File: config.mk
export PLATFORM = ihp-sg13g2
export DESIGN_NAME = tx_am_insert
export DESIGN_NICKNAME = d
export VERILOG_FILES = /design/src/rtl/tx_am_pkg.sv /design/src/rtl/tx_am_bip.sv /design/src/rtl/tx_am_insert.sv
export SDC_FILE = /design/constraint.sdc
export NUM_CORES = 1
export LEC_CHECK = 0
export BUFFER_PORTS_ARGS = -buffer_cell sg13g2_buf_1
export CORE_ASPECT_RATIO = 0.75
export CORE_MARGIN = 24
export CORE_UTILIZATION = 49
export CTS_BUF_LIST = sg13g2_buf_16
export CTS_CLUSTER_SIZE = 7
export DETAILED_ROUTE_END_ITERATION = 12
export MAX_ROUTING_LAYER = Metal4
export PLACE_DENSITY_LB_ADDON = 0.05
export SLEW_MARGIN = 5
export SYNTH_ARGS = -nofsm -noshare
export SYNTH_HDL_FRONTEND = slang
export SYNTH_SLANG_ARGS = --single-unit
File: constraint.sdc
create_clock -name i_clk -period 2 [get_ports i_clk]
set_input_delay 0.1 -clock i_clk [delete_from_list [all_inputs] [get_ports i_clk]]
set_output_delay 0.1 -clock i_clk [all_outputs]
set_load 0.02 [all_outputs]
File: src/rtl/tx_am_pkg.sv
// tx_am_pkg: shared constants for the TX alignment-marker inserter.
// FSM state encodings, per-lane AM patterns (also used by the RX AM-lock
// compare) and the fill word sent when upstream has nothing to send.
package tx_am_pkg;

    typedef enum logic [1:0] {
        ST_IDLE = 2'b00,
        ST_AM   = 2'b01,
        ST_DATA = 2'b10
    } txam_state_e;

    localparam logic [15:0] IDLE_WORD = 16'h0707;

    // Per-lane AM pattern; lanes beyond 3 reuse the pattern set cyclically.
    function automatic logic [15:0] am_pat(input int k);
        logic [15:0] p;
        case (k % 4)
            0:       p = 16'hC168;
            1:       p = 16'h9D71;
            2:       p = 16'hB5E2;
            default: p = 16'h4A3F;
        endcase
        return p;
    endfunction

endpackage

File: src/rtl/tx_am_bip.sv
// tx_am_bip: per-lane 8-bit bit-interleaved parity accumulator.
// Folds both bytes of every word sent on the lane; clear has priority.
// Only instantiated when TX_AM_BIP_EN is defined.
module tx_am_bip (
    input  logic        i_clk,
    input  logic        i_rst_n,
    input  logic        i_clr,
    input  logic        i_acc,
    input  logic [15:0] i_word,
    output logic [7:0]  o_bip
);

    // Accumulate XOR of both bytes; cleared at each AM slot or resync.
    always_ff @(posedge i_clk or negedge i_rst_n) begin
        if (!i_rst_n) begin
            o_bip <= 8'h00;
        end else if (i_clr) begin
            o_bip <= 8'h00;
        end else if (i_acc) begin
            o_bip <= o_bip ^ i_word[15:8] ^ i_word[7:0];
        end
    end

endmodule

File: src/rtl/tx_am_insert.sv
// tx_am_insert: TX alignment-marker inserter.
// Stripes upstream words onto LNUM lanes and inserts an AM word on all
// enabled lanes every period_q data slots. Optional macro TX_AM_BIP_EN
// folds a per-lane BIP into the low byte of the AM word.
//
//   state   | meaning
//   --------+-------------------------------------------------------
//   IDLE    | no output; waits for nonzero period and any lane enabled
//   AM      | emits AM on enabled lanes, latches the period
//   DATA    | emits upstream data or fill, counts slots to next AM
module tx_am_insert
    import tx_am_pkg::*;
#(
    parameter int LNUM = 4,
    parameter int DW   = 16
) (
    input  logic              i_clk,
    input  logic              i_rst_n,
    input  logic [LNUM-1:0]   i_lden,
    input  logic [15:0]       i_am_period,
    input  logic              i_tx_en,
    input  logic [LNUM*DW-1:0] i_data,
    input  logic              i_valid,
    output logic              o_ready,
    output logic [LNUM*DW-1:0] o_data,
    output logic              o_valid,
    output logic [LNUM-1:0]   o_is_am,
    output logic [1:0]        o_txam_fsm
);

    txam_state_e        state_q, state_d;
    logic [15:0]        slot_cnt_q, slot_cnt_d;
    logic [15:0]        period_q, period_d;
    logic [LNUM-1:0]    lden_q;
    logic               resync;
    logic               xfer;
    logic [LNUM*DW-1:0] am_bus;
    logic [LNUM*DW-1:0] data_bus;

    // A lane-set change or a zero period restarts the marker sequence.
    assign resync     = (i_lden != lden_q) || (i_am_period == 16'd0);
    assign o_ready    = i_tx_en & (state_q == ST_DATA) & (|i_lden);
    assign xfer       = i_valid & o_ready;
    assign o_txam_fsm = state_q;

`ifdef TX_AM_BIP_EN
    logic [7:0]  bip [LNUM];
    logic [15:0] pat;
    logic        bip_clr;
    logic        bip_acc;

    assign bip_clr = resync | (i_tx_en & (state_q == ST_AM));
    assign bip_acc = i_tx_en & (state_q == ST_DATA);

    for (genvar g = 0; g < LNUM; g++) begin : g_bip
        tx_am_bip u_bip (
            .i_clk   (i_clk),
            .i_rst_n (i_rst_n),
            .i_clr   (bip_clr),
            .i_acc   (bip_acc),
            .i_word  (data_bus[g*DW +: 16]),
            .o_bip   (bip[g])
        );
    end

    // Build AM and data lane words; disabled lanes stay zero.
    always_comb begin
        am_bus   = '0;
        data_bus = '0;
        pat      = '0;
        for (int k = 0; k < LNUM; k++) begin
            pat = am_pat(k);
            if (i_lden[k]) begin
                am_bus[k*DW +: DW]   = DW'({pat[15:8], bip[k]});
                data_bus[k*DW +: DW] = xfer ? i_data[k*DW +: DW] : DW'(IDLE_WORD);
            end
        end
    end
`else
    // Build AM and data lane words; disabled lanes stay zero.
    always_comb begin
        am_bus   = '0;
        data_bus = '0;
        for (int k = 0; k < LNUM; k++) begin
            if (i_lden[k]) begin
                am_bus[k*DW +: DW]   = DW'(am_pat(k));
                data_bus[k*DW +: DW] = xfer ? i_data[k*DW +: DW] : DW'(IDLE_WORD);
            end
        end
    end
`endif

    // Next-state, slot counter and period latch; resync overrides everything.
    always_comb begin
        state_d    = state_q;
        slot_cnt_d = slot_cnt_q;
        period_d   = period_q;
        if (i_tx_en) begin
            case (state_q)
                ST_IDLE: begin
                    if ((i_am_period != 16'd0) && (|i_lden)) begin
                        state_d = ST_AM;
                    end
                end
                ST_AM: begin
                    state_d    = ST_DATA;
                    period_d   = i_am_period;
                    slot_cnt_d = 16'd0;
                end
                ST_DATA: begin
                    if (slot_cnt_q == (period_q - 16'd1)) begin
                        state_d    = ST_AM;
                        slot_cnt_d = 16'd0;
                    end else begin
                        slot_cnt_d = slot_cnt_q + 16'd1;
                    end
                end
                default: state_d = ST_IDLE;
            endcase
        end
        if (resync) begin
            state_d    = ST_IDLE;
            slot_cnt_d = 16'd0;
        end
    end

    // State, counter, period and lane-enable history registers.
    always_ff @(posedge i_clk or negedge i_rst_n) begin
        if (!i_rst_n) begin
            state_q    <= ST_IDLE;
            slot_cnt_q <= 16'd0;
            period_q   <= 16'd0;
            lden_q     <= '0;
        end else begin
            state_q    <= state_d;
            slot_cnt_q <= slot_cnt_d;
            period_q   <= period_d;
            lden_q     <= i_lden;
        end
    end

    // Registered lane outputs; words hold between strobes, valid pulses.
    always_ff @(posedge i_clk or negedge i_rst_n) begin
        if (!i_rst_n) begin
            o_data  <= '0;
            o_valid <= 1'b0;
            o_is_am <= '0;
        end else begin
            o_valid <= 1'b0;
            if (i_tx_en) begin
                case (state_q)
                    ST_AM: begin
                        o_valid <= 1'b1;
                        o_data  <= am_bus;
                        o_is_am <= i_lden;
                    end
                    ST_DATA: begin
                        o_valid <= 1'b1;
                        o_data  <= data_bus;
                        o_is_am <= '0;
                    end
                    default: ;
                endcase
            end
        end
    end

endmodule

==> reports/qor.yml, run 1 <==
detailed_routing:
  drc: 0
  vias: 4235
  routed_via_density: 5.982
  wire_per_inst_um: 29.87
  drt.antenna.violating_nets: 0
  drt_iter0_markers: 178
  first_pass_iters: 4
  wl_mm: 21.15
floorplanning:
  die_area_sq_um: 34490
  start_util_pct: 51.46
  coreArea_sq_um: 17960
  die_x_um: 206.6
  taps: 0
  die_y_um: 167.0
  io_pins: 160
  rows: 30
synthesis:
  yosysMostFrequentCell: "dfrbpq_1"
  ys_seq_area_share_pct: 56.71
  synthDistinctLibCells: 31
  syn-num-nets: 598
  yosys_warnings: 1
  synth-seq-cells: 107
  syn_area_sq_um: 9244
  synth_flop_cell: "dfrbpq_1"
  synth_area_per_cell_sq_um: 18.13
  yosys-top-cells-count: "107 x dfrbpq_1, 54 x o21ai_1, 53 x nand2_1"
  synth_top_cell_area_share_pct: 56.71
  synth_area_leaders: "dfrbpq_1 57%, o21ai_1 5.3%, nand2_1 4.2%"
  syn-instance-count: 510
  yosysTopAreaCell: "dfrbpq_1"
job:
  drv_cap: 0
worst_setup_path:
  path_max_fanout: 8
  crit_type: "register to register"
  path_cells: "nor4_2, nand4_1, nor4_2, xnor2_1, nand4_1, o21ai_1, buf_2, buf_2, nor2_1"
  slowest_delay_ns: 0.24
  required_ns: 2.10
  cp.depth: 9
  cp_slowest_cell: "nor4_2"
  crit_path_start: "period_q[0]"
  startpoint_type: "register"
  worstPathArrival_ns: 1.90
  reg2reg_from: "period_q[0]"
  r2r_cells: 9
  critPathBufInv: 2
  path_delay_family: "simple AND/OR/NAND/NOR gates"
  critPathCaptureType: "register"
final_layout:
  antenna_cells: 0
  seqCellArea_sq_um: 5242
  multi_input_area_sq_um: 3420
  fin_nets: 793
  syn2layout_area_growth_pct: 21.30
  nFillCells: 916
  fin_area_sq_um: 11210
  drive_gt1_share_pct: 4.944
sta:
  slew_viol_final: 0
  grt_setup_unrepaired: "false"
  clock.fmax_ghz: 0.5540
  worst_slew_pin_slew_ns: 0.3126
  slew_headroom_pct: 87.53
  fin_crit_sh_pct: 90.25
  hold_viol_final: 0
  clock_skew_ns: 0.002381
  fin_crit_ns: 1.805
  setup_viol: 0
  drv_fanout: 1
  setup_tns_ns: 0
power_and_ir_drop:
  sw_frac_of_total_pct: 20.65
  p_clk_share_pct: 28.8
  leakage_uw: 0.4853
  p_per_area_nw_per_um2: 567.4
  p_sw_uw: 1314
  comb_power_share_pct: 14.7
  p_seq_share_pct: 56.4
  ir_worst_vdd_mv: 9.128
  p_int_uw: 5048
outcome:
  violations: "max-fanout violations"
  status: "complete, but fails checks"
global_route:
  grt_antenna_before_repair: 0
  grt_usage_pct: 11.38
  grt-ovfl-total: 0
  grt_pass1_vias: 4537
  grt_max_degree: 17
  grt_pass1_wl_mm: 31.92
clock_tree:
  clock-sinks: 107
  cts_root_buf: "buf_16"
  clk_path_buf_depth: 2
  cts_tree: "done"
  cts.htree.levels: 4
  cts.clk_slew.worst_paths_ns: 0.03
  postCtsHoldBufs: 0
  worstSkewPairLatency_ns: 0.21
  cts_made_buffers: 17
place:
  post-dp-hpwl_mm: 17.38
  place_area_sq_um: 10380
  numPortBuffers: 159
  routabilityCongestion: 0.7254
worst_hold_path:
  hold_depth: 3
  hp-class: "primary input to register"
  hold_path_startpoint: "i_am_period[4]"
-- through the flow --
stage	hold slack, ns	worst slack (ns)	power (uW)	cells	util (%)
final	0.05447	0.1950	6363	708	62.42
after global placement	0.2630	0.1445	4528	683	57.78
after global routing	0.02945	0.06062	6604	708	62.42
after CTS	0.02890	0.05539	6395	705	62.22
after detailed placement	0.2713	0.05981	4550	683	57.78
after floorplan	0.1322	0.3219	4199	510	-
-- kinds of logic after synthesis --
logic type,Yosys count,synth area share [%]
DFF,107,56.71
and+or+nand+nor,166,15.66
AOI/OAI and AO/OA,109,12.12
xor gates and xnor gates,34,5.339
buffers and inverters,75,6.419
muxes,19,3.749
-- worst reg2reg max path, stage delays in order (launching register included) --
cell,delay (ns)
dfrbpq_1,0.22
nor4_2,0.24
nand4_1,0.21
nor4_2,0.15
xnor2_1,0.13
nand4_1,0.20
o21ai_1,0.19
buf_2,0.14
buf_2,0.14
nor2_1,0.06
-- cell usage in the layout (no fill, tap or decap) --
master / n
mux2_1: 18
and4_1: 3
buf_16: 17
inv_1: 46
nor2_1: 34
nor4_2: 3
buf_2: 3
xnor2_1: 12
nor4_1: 7
and2_1: 14
nor2_2: 10
buf_1: 207
nand3_1: 7
nand4_1: 7
a21oi_1: 12
nor2b_1: 14
nand2b_1: 4
nor3_1: 7
or3_2: 1
mux2_2: 1
nand2_1: 53
and3_1: 1
o21ai_1: 54
xor2_1: 22
a22oi_1: 25
a21o_1: 6
a221oi_1: 12
dfrbpq_1: 107
nand3b_1: 1
-- area by class of cell --
cell class              count  area share, %
flip-flops and latches    107          46.75
clock inverters             5         0.2427
inverters                  41          1.990
multi-input cells         328          30.50
clock buffers              17          6.877
repair buffers            210          13.64
-- registers in the layout, indices dropped and copies added, names as in the netlist --
register    count
o_data         64
period_q       16
slot_cnt_q     16
lden_q          4
o_is_am         4
o_txam_fsm      2
o_valid         1
-- timing repair --
action | in CTS | in global routing
endpoints found under the hold margin | 0 | 0
endpoints found under the setup margin | 0 | 14
setup buffers | 0 | 3
resized for setup | 0 | 2
-- per-layer routing --
| metal | track usage [%] | up-vias | wire length (um) |
|---|---|---|---|
| Metal3 | 15.41 | 71 | 10900 |
| Metal4 | 0 | 0 | 291 |
| Metal1 | - | 2198 | - |
| Metal2 | 17.68 | 1966 | 9955 |
| Metal5 | - | - | 0 |
-- final timing paths --
path,to,slack [ns]
max,slot_cnt_q[4],0.20
min,period_q[4],0.05
max reg2reg,slot_cnt_q[4],0.20
min reg2reg,o_data[41],0.28
max in group asynchronous,o_data[9],1.19
min in group asynchronous,o_data[61],0.26
-- power by group through the flow --
stage          combinational (uW)  sequential (uW)  clock, uW
6_report                      937             3590       1830
5_1_grt                      1040             3630       1940
4_1_cts                       940             3590       1860
3_5_place_dp                  936             3610          0
3_3_place_gp                  925             3600          0
2_1_floorplan                 461             3740          0
Note: power is estimated with default switching activity, not from simulation.
==> inputs of run 2 (changes only) <==
--- a/config.mk
+++ b/config.mk
@@ -5,7 +5,7 @@
 export SDC_FILE = /design/constraint.sdc
 export NUM_CORES = 1
 export LEC_CHECK = 0
-export BUFFER_PORTS_ARGS = -buffer_cell sg13g2_buf_1
+export BUFFER_PORTS_ARGS = -buffer_cell sg13g2_buf_4
 export CORE_ASPECT_RATIO = 0.75
 export CORE_MARGIN = 24
 export CORE_UTILIZATION = 49
==> run 2 against run 1 <==
Compared with the run above:
- worst setup slack improved by 0.0043 ns
- highest routed layer unchanged
- clock-buffer cell count did not move
- final cell count did not move
- the run still ends with max-fanout violations unresolved
- sequential power barely moved
- critical path depth did not move
- critical endpoint is now slot_cnt_q[10]
- global-route usage rose by 0.62 points
- combinational power rose by 27%
- total power rose by 4.2%
- design area rose by 10%
- flip-flop and latch count did not move
- clock power barely moved
==> reports/qor.yml, run 2 (synthesis results as in run 1) <==
place:
  post-dp-hpwl_mm: 18.40  # was 17.38 mm
  routabilityCongestion: 0.7200  # was 0.7254
  place_area_sq_um: 11540  # was 10380 sq um
  dp_slack_ns: 0.1641  # was 0.05981 ns
  numPortBuffers: 159  # unchanged
floorplanning:
  io_pins: 160  # unchanged
  coreArea_sq_um: 17960  # unchanged
  die_area_sq_um: 34490  # unchanged
  start_util_pct: 51.46  # unchanged
  die_x_um: 206.6  # unchanged
  rows: 30  # unchanged
  taps: 0  # unchanged
  die_y_um: 167.0  # unchanged
outcome:
  violations: "max-fanout violations"  # unchanged
  status: "complete, but fails checks"  # unchanged
sta:
  drv_fanout: 1  # unchanged
  clock.fmax_ghz: 0.5554  # was 0.5540 GHz
  clock_skew_ns: 0.003674  # was 0.002381 ns
  fin_crit_sh_pct: 90.03  # was 90.25%
  setup_tns_ns: 0  # unchanged
  slew_viol_final: 0  # unchanged
  final.setup.worst_slack_ns: 0.1994  # was 0.1950 ns
  worst_slew_pin_slew_ns: 0.3025  # was 0.3126 ns
  slew_headroom_pct: 87.93  # was 87.53%
  fin_crit_ns: 1.801  # was 1.805 ns
  setup_viol: 0  # unchanged
  grt_setup_unrepaired: "false"  # unchanged
  hold_viol_final: 0  # unchanged
final_layout:
  antenna_cells: 0  # unchanged
  fin_area_sq_um: 12380  # was 11210 sq um
  syn2layout_area_growth_pct: 33.90  # was 21.30%
  top_register: "o_data"  # unchanged
  layout_commonest_cell: "buf_4"  # was buf_1
  layout_common_cells: "159 x buf_4, 107 x dfrbpq_1, 54 x o21ai_1, 53 x nand2_1, 46 x inv_1"  # was 207 x buf_1, 107 x dfrbpq_1, 54 x o21ai_1, 53 x nand2_1, 46 x inv_1
  fin_util_pct: 68.91  # was 62.42%
  largest_reg_flops: 64  # unchanged
  drive_gt1_share_pct: 27.54  # was 4.944%
  fin_nets: 793  # unchanged
  nFillCells: 808  # was 916
  reg.largest.list: "o_data x64, period_q x16, slot_cnt_q x16"  # unchanged
clock_tree:
  cts_tree: "done"  # unchanged
  cts_resized: 0  # unchanged
  cts.htree.levels: 4  # unchanged
  worstSkewPairLatency_ns: 0.22  # was 0.21 ns
  cts_root_buf: "buf_16"  # unchanged
  clock-sinks: 107  # unchanged
  cts_made_buffers: 17  # unchanged
  clk_path_buf_depth: 2  # unchanged
  cts.clk_slew.worst_paths_ns: 0.03  # about the same
power_and_ir_drop:
  p_clk_share_pct: 27.6  # was 28.8%
  p_seq_share_pct: 54.5  # was 56.4%
  ir_worst_vdd_mv: 7.278  # was 9.128 mV
  leakage_uw: 0.4572  # was 0.4853 uW
  p_int_uw: 5279  # was 5048 uW
  comb_power_share_pct: 17.9  # was 14.7%
  sw_frac_of_total_pct: 20.34  # was 20.65%
  p_sw_uw: 1348  # was 1314 uW
  p_per_area_nw_per_um2: 535.4  # was 567.4 nW/um^2
  power_uw: 6627  # was 6363 uW
worst_setup_path:
  required_ns: 2.09  # was 2.10 ns
  startpoint_type: "register"  # unchanged
  crit_type: "register to register"  # unchanged
  path_max_fanout: 8  # unchanged
  critPathCaptureType: "register"  # unchanged
  worstPathArrival_ns: 1.89  # was 1.90 ns
  reg2reg_from: "period_q[0]"  # unchanged
  crit_path_start: "period_q[0]"  # unchanged
detailed_routing:
  first_pass_iters: 4  # unchanged
  wl_mm: 22.08  # was 21.15 mm
  drt_iter0_markers: 224  # was 178
  vias: 4229  # was 4235
  drt.antenna.violating_nets: 0  # unchanged
  metal2Wirelength_mm: 10.52  # was 9.955 mm
  dr_wl_metal4_um: 319  # was 291 um
  wire_per_inst_um: 31.19  # was 29.87 um
  routed_via_density: 5.973  # was 5.982
  dr_wl_metal3_mm: 11.24  # was 10.90 mm
  dr.max_layer_used: "Metal4"  # unchanged
  drc: 0  # unchanged
global_route:
  grt_antenna_before_repair: 0  # unchanged
  grt_max_degree: 17  # unchanged
  grt-ovfl-total: 0  # unchanged
  grt_pass1_wl_mm: 33.64  # was 31.92 mm
  grt_pass1_vias: 4718  # was 4537
  grt_usage_pct: 12.00  # was 11.38%
job:
  drv_cap: 0  # unchanged
worst_hold_path:
  hp-class: "primary input to register"  # unchanged
  hold_path_startpoint: "i_am_period[0]"  # was i_am_period[4]
==> run 2: changes by cell type in the layout (fill, tap and decap cells not counted) <==
cell and change:
buf_1 -163, buf_4 +159, nor4_2 -1, buf_2 +2, dlygate4sd3_1 +2, nor4_1 +1
==> run 2: routing by layer <==
metal / track usage (%) / vias up
Metal4: 0.03786 / 0
Metal3: 15.62 / 60
Metal5: - / -
Metal2: 19.40 / 1967
Metal1: - / 2202
==> run 2: final timing paths <==
kind,end,slack (ns),cells past startpoint
worst max-delay path,slot_cnt_q[10],0.20,9
worst min-delay path,period_q[0],0.05,3
worst max register to register,slot_cnt_q[10],0.20,9
worst min register to register,o_data[42],0.29,2
max in group asynchronous,o_data[50],1.20,4
min in group asynchronous,o_is_am[3],0.11,1
==> run 2: power groups by stage <==
| stage | Sequential [uW] | Combinational, uW | Clock (uW) |
|---|---|---|---|
| 5_1_grt | 3650 | 1290 | 1930 |
| 2_1_floorplan | 3740 | 461 | 0 |
| 6_report | 3610 | 1190 | 1830 |
| 3_5_place_dp | 3630 | 1190 | 0 |
| 3_3_place_gp | 3620 | 1170 | 0 |
| 4_1_cts | 3610 | 1190 | 1840 |
==> run 2: cell type report <==
cell class | count | area (sq um) | share of cell area, %
inverter | 41 | 223.2 | 1.803
clock inverter | 5 | 27.22 | 0.2199
timing repair buffer | 210 | 2705 | 21.86
sequential | 107 | 5242 | 42.35
clock buffer | 17 | 771.1 | 6.230
multi-input combinational | 328 | 3409 | 27.54
==> run 2: worst max-delay path, cell delays in order (launching register included) <==
cell and delay [ns]:
dfrbpq_1 0.22, nor4_2 0.15, buf_2 0.14, nand4_1 0.14, buf_1 0.13, nor4_1 0.29, o21ai_1 0.11, o21ai_1 0.12
buf_1 0.26, nor2_2 0.09
==> run 2: repair_timing <==
item | in CTS | in global routing
setup buffers | 0 | 1
hold endpoints to repair | 2 | 0
endpoints found under the setup margin | 0 | 8
hold buffers | 2 | 0
==> run 2: through the flow <==
stage	hold WS, ns	std cells
after detailed placement	0.2152	683
final	0.04563	708
after global routing	0.02566	708
after CTS	0.02095	707
after global placement	0.2169	683
after floorplan	0.1322	510
==> inputs of run 3 (changes only) <==
--- a/config.mk
+++ b/config.mk
@@ -13,7 +13,7 @@
 export CTS_CLUSTER_SIZE = 7
 export DETAILED_ROUTE_END_ITERATION = 12
 export MAX_ROUTING_LAYER = Metal4
-export PLACE_DENSITY_LB_ADDON = 0.05
+export PLACE_DENSITY = 0.75
 export SLEW_MARGIN = 5
 export SYNTH_ARGS = -nofsm -noshare
 export SYNTH_HDL_FRONTEND = slang
==> run 3 against run 2 <==
Compared with the run above:
- the run still ends with max-fanout violations unresolved
- clock-buffer cell count did not move
- register-to-register slack improved by 0.04 ns
- hold slack improved by 0.018 ns
- clock skew rose by 0.0017 ns
- critical endpoint is now slot_cnt_q[15]
==> reports/qor.yml, run 3 (synthesis results as in run 1) <==
detailed_routing:
  drt_iter0_markers: 231  # was 224
  drc: 0  # unchanged
  wl_mm: 22.29  # was 22.08 mm
  first_pass_iters: 5  # was 4
  dr_wl_metal4_um: 490  # was 319 um
  vias: 4310  # was 4229
  wire_per_inst_um: 31.43  # was 31.19 um
  drt.antenna.violating_nets: 0  # unchanged
  routed_via_density: 6.079  # was 5.973
  dr_wl_metal3_mm: 10.40  # was 11.24 mm
  metal2Wirelength_mm: 11.40  # was 10.52 mm
worst_setup_path:
  critPathCaptureType: "register"  # unchanged
  startpoint_type: "register"  # unchanged
  slowest_delay_ns: 0.30  # was 0.29 ns
  endpoint: "slot_cnt_q[15]"  # was slot_cnt_q[10]
  reg2reg_from: "period_q[5]"  # was period_q[0]
  worstReg2RegEnd: "slot_cnt_q[15]"  # was slot_cnt_q[10]
  worstPathArrival_ns: 1.84  # was 1.89 ns
  cp.depth: 8  # was 9
  path_max_fanout: 7  # was 8
  regToRegSetupSlack_ns: 0.24  # was 0.20 ns
  cp_slowest_cell: "nor4_1"  # unchanged
  r2r_cells: 8  # was 9
  crit_path_start: "period_q[5]"  # was period_q[0]
  crit_type: "register to register"  # unchanged
  path_delay_family: "simple AND/OR/NAND/NOR gates"  # unchanged
  critPathBufInv: 2  # was 3
  path_cells: "nor3_1, nand4_1, buf_1, nor4_1, o21ai_1, o21ai_1, buf_1, nor2_1"  # was nor4_2, buf_2, nand4_1, buf_1, nor4_1, o21ai_1, o21ai_1, buf_1, nor2_2
  required_ns: 2.08  # was 2.09 ns
global_route:
  metal3_usage_pct: 14.42  # was 15.62%
  grt_antenna_before_repair: 0  # unchanged
  grt-ovfl-total: 0  # unchanged
  metal4_usage_pct: 0.07573  # was 0.03786%
  grt_usage_pct: 11.88  # was 12.00%
  grt_pass1_vias: 4659  # was 4718
  grtUsagemetal2_pct: 20.50  # was 19.40%
  grt_pass1_wl_mm: 33.66  # was 33.64 mm
  grt_max_degree: 17  # unchanged
  top_usage_layer: "Metal2"  # unchanged
power_and_ir_drop:
  ir_worst_vdd_mv: 9.692  # was 7.278 mV
  p_per_area_nw_per_um2: 536.5  # was 535.4 nW/um^2
  leakage_uw: 0.4546  # was 0.4572 uW
clock_tree:
  cts_made_buffers: 17  # unchanged
  worstSkewPairLatency_ns: 0.22  # about the same
  cts_tree: "done"  # unchanged
  cts.clk_slew.worst_paths_ns: 0.03  # about the same
  cts.htree.levels: 4  # unchanged
  clock-sinks: 107  # unchanged
  cts_root_buf: "buf_16"  # unchanged
  cts_resized: 0  # unchanged
  clk_path_buf_depth: 2  # unchanged
sta:
  grt_setup_unrepaired: "false"  # unchanged
  worst_slew_pin_slew_ns: 0.3079  # was 0.3025 ns
  setup_tns_ns: 0  # unchanged
  clock.fmax_ghz: 0.5692  # was 0.5554 GHz
  hold_viol_final: 0  # unchanged
  slew_viol_final: 0  # unchanged
  fin_crit_sh_pct: 87.84  # was 90.03%
  setup_viol: 0  # unchanged
  clock_skew_ns: 0.005330  # was 0.003674 ns
  slew_headroom_pct: 87.72  # was 87.93%
  drv_fanout: 1  # unchanged
  fin_crit_ns: 1.757  # was 1.801 ns
floorplanning:
  io_pins: 160  # unchanged
  taps: 0  # unchanged
  die_area_sq_um: 34490  # unchanged
  start_util_pct: 51.46  # unchanged
  coreArea_sq_um: 17960  # unchanged
  die_y_um: 167.0  # unchanged
  die_x_um: 206.6  # unchanged
  rows: 30  # unchanged
job:
  drv_cap: 0  # unchanged
place:
  numPortBuffers: 159  # unchanged
  place_area_sq_um: 11520  # was 11540 sq um
  routabilityCongestion: 0.7246  # was 0.7200
  post-dp-hpwl_mm: 18.35  # was 18.40 mm
final_layout:
  top_register: "o_data"  # unchanged
  drive_gt1_share_pct: 27.08  # was 27.54%
  nFillCells: 819  # was 808
  largest_reg_flops: 64  # unchanged
  reg.largest.list: "o_data x64, period_q x16, slot_cnt_q x16"  # unchanged
  layout_commonest_cell: "buf_4"  # unchanged
  seqCellArea_sq_um: 5242  # unchanged
  fin_area_sq_um: 12390  # was 12380 sq um
  layout_common_cells: "159 x buf_4, 107 x dfrbpq_1, 54 x o21ai_1, 53 x nand2_1, 47 x buf_1"  # was 159 x buf_4, 107 x dfrbpq_1, 54 x o21ai_1, 53 x nand2_1, 46 x inv_1
  syn2layout_area_growth_pct: 34.01  # was 33.90%
  multi_input_area_sq_um: 3409  # unchanged
  antenna_cells: 0  # unchanged
  fin_nets: 794  # was 793
outcome:
  violations: "max-fanout violations"  # unchanged
  status: "complete, but fails checks"  # unchanged
worst_hold_path:
  hp-class: "primary input to register"  # unchanged
==> run 3: cell types whose count changed in the layout (fill, tap and decap cells not counted) <==
cell	previous run	this run
dlygate4sd3_1	2	3
buf_2	5	2
buf_1	44	47
==> run 3: tightest hold or removal path: stages <==
cell	delay (ns)
buf_4	0.06
a22oi_1	0.06
inv_1	0.03
==> run 3: area by class of cell <==
class,instances,area share [%]
clock inverters,5,0.2197
repair buffers,211,21.92
clock buffers,17,6.224
inverters,41,1.801
multi-input cells,328,27.52
flip-flops and latches,107,42.31
==> run 3: metrics by stage <==
step	utilization [%]	power (uW)	instances	hold WS [ns]	setup slack, ns
after detailed placement	64.13	4807	681	0.2123	0.1716
after global routing	68.97	6869	709	0.04900	0.05892
after floorplan	-	4199	510	0.1322	0.3219
final	68.97	6647	709	0.06352	0.2432
after global placement	64.13	4771	681	0.2118	0.2997
after CTS	68.85	6667	706	0.04050	0.1650
==> run 3: repair_timing <==
action / in CTS / in global routing
setup endpoints to repair: 0 / 11
endpoints found under the hold margin: 3 / 0
hold buffers: 3 / 0
setup buffers: 0 / 3
==> run 3: worst min-delay path by stage <==
stage	start	end	slack [ns]	cells past startpoint
4_1_cts	i_am_period[12]	period_q[12]	0.04	3
6_report	i_data[55]	o_data[55]	0.06	3
3_3_place_gp	i_lden[3]	lden_q[3]	0.21	1
5_1_grt	i_data[30]	o_data[30]	0.05	3
2_1_floorplan	i_lden[0]	lden_q[0]	0.13	0
3_5_place_dp	i_lden[3]	lden_q[3]	0.21	1
==> run 3: layer usage <==
metal,vias up,share of wire (%)
Metal5,-,0
Metal4,0,2.2
Metal3,91,47
Metal2,2017,51
Metal1,2202,-
==> run 3: where the power goes <==
group	internal, uW	total [uW]	switching (uW)
sequential	3430	3620	191
combinational	622	1180	557
clock	1230	1850	617
total	5280	6650	1360
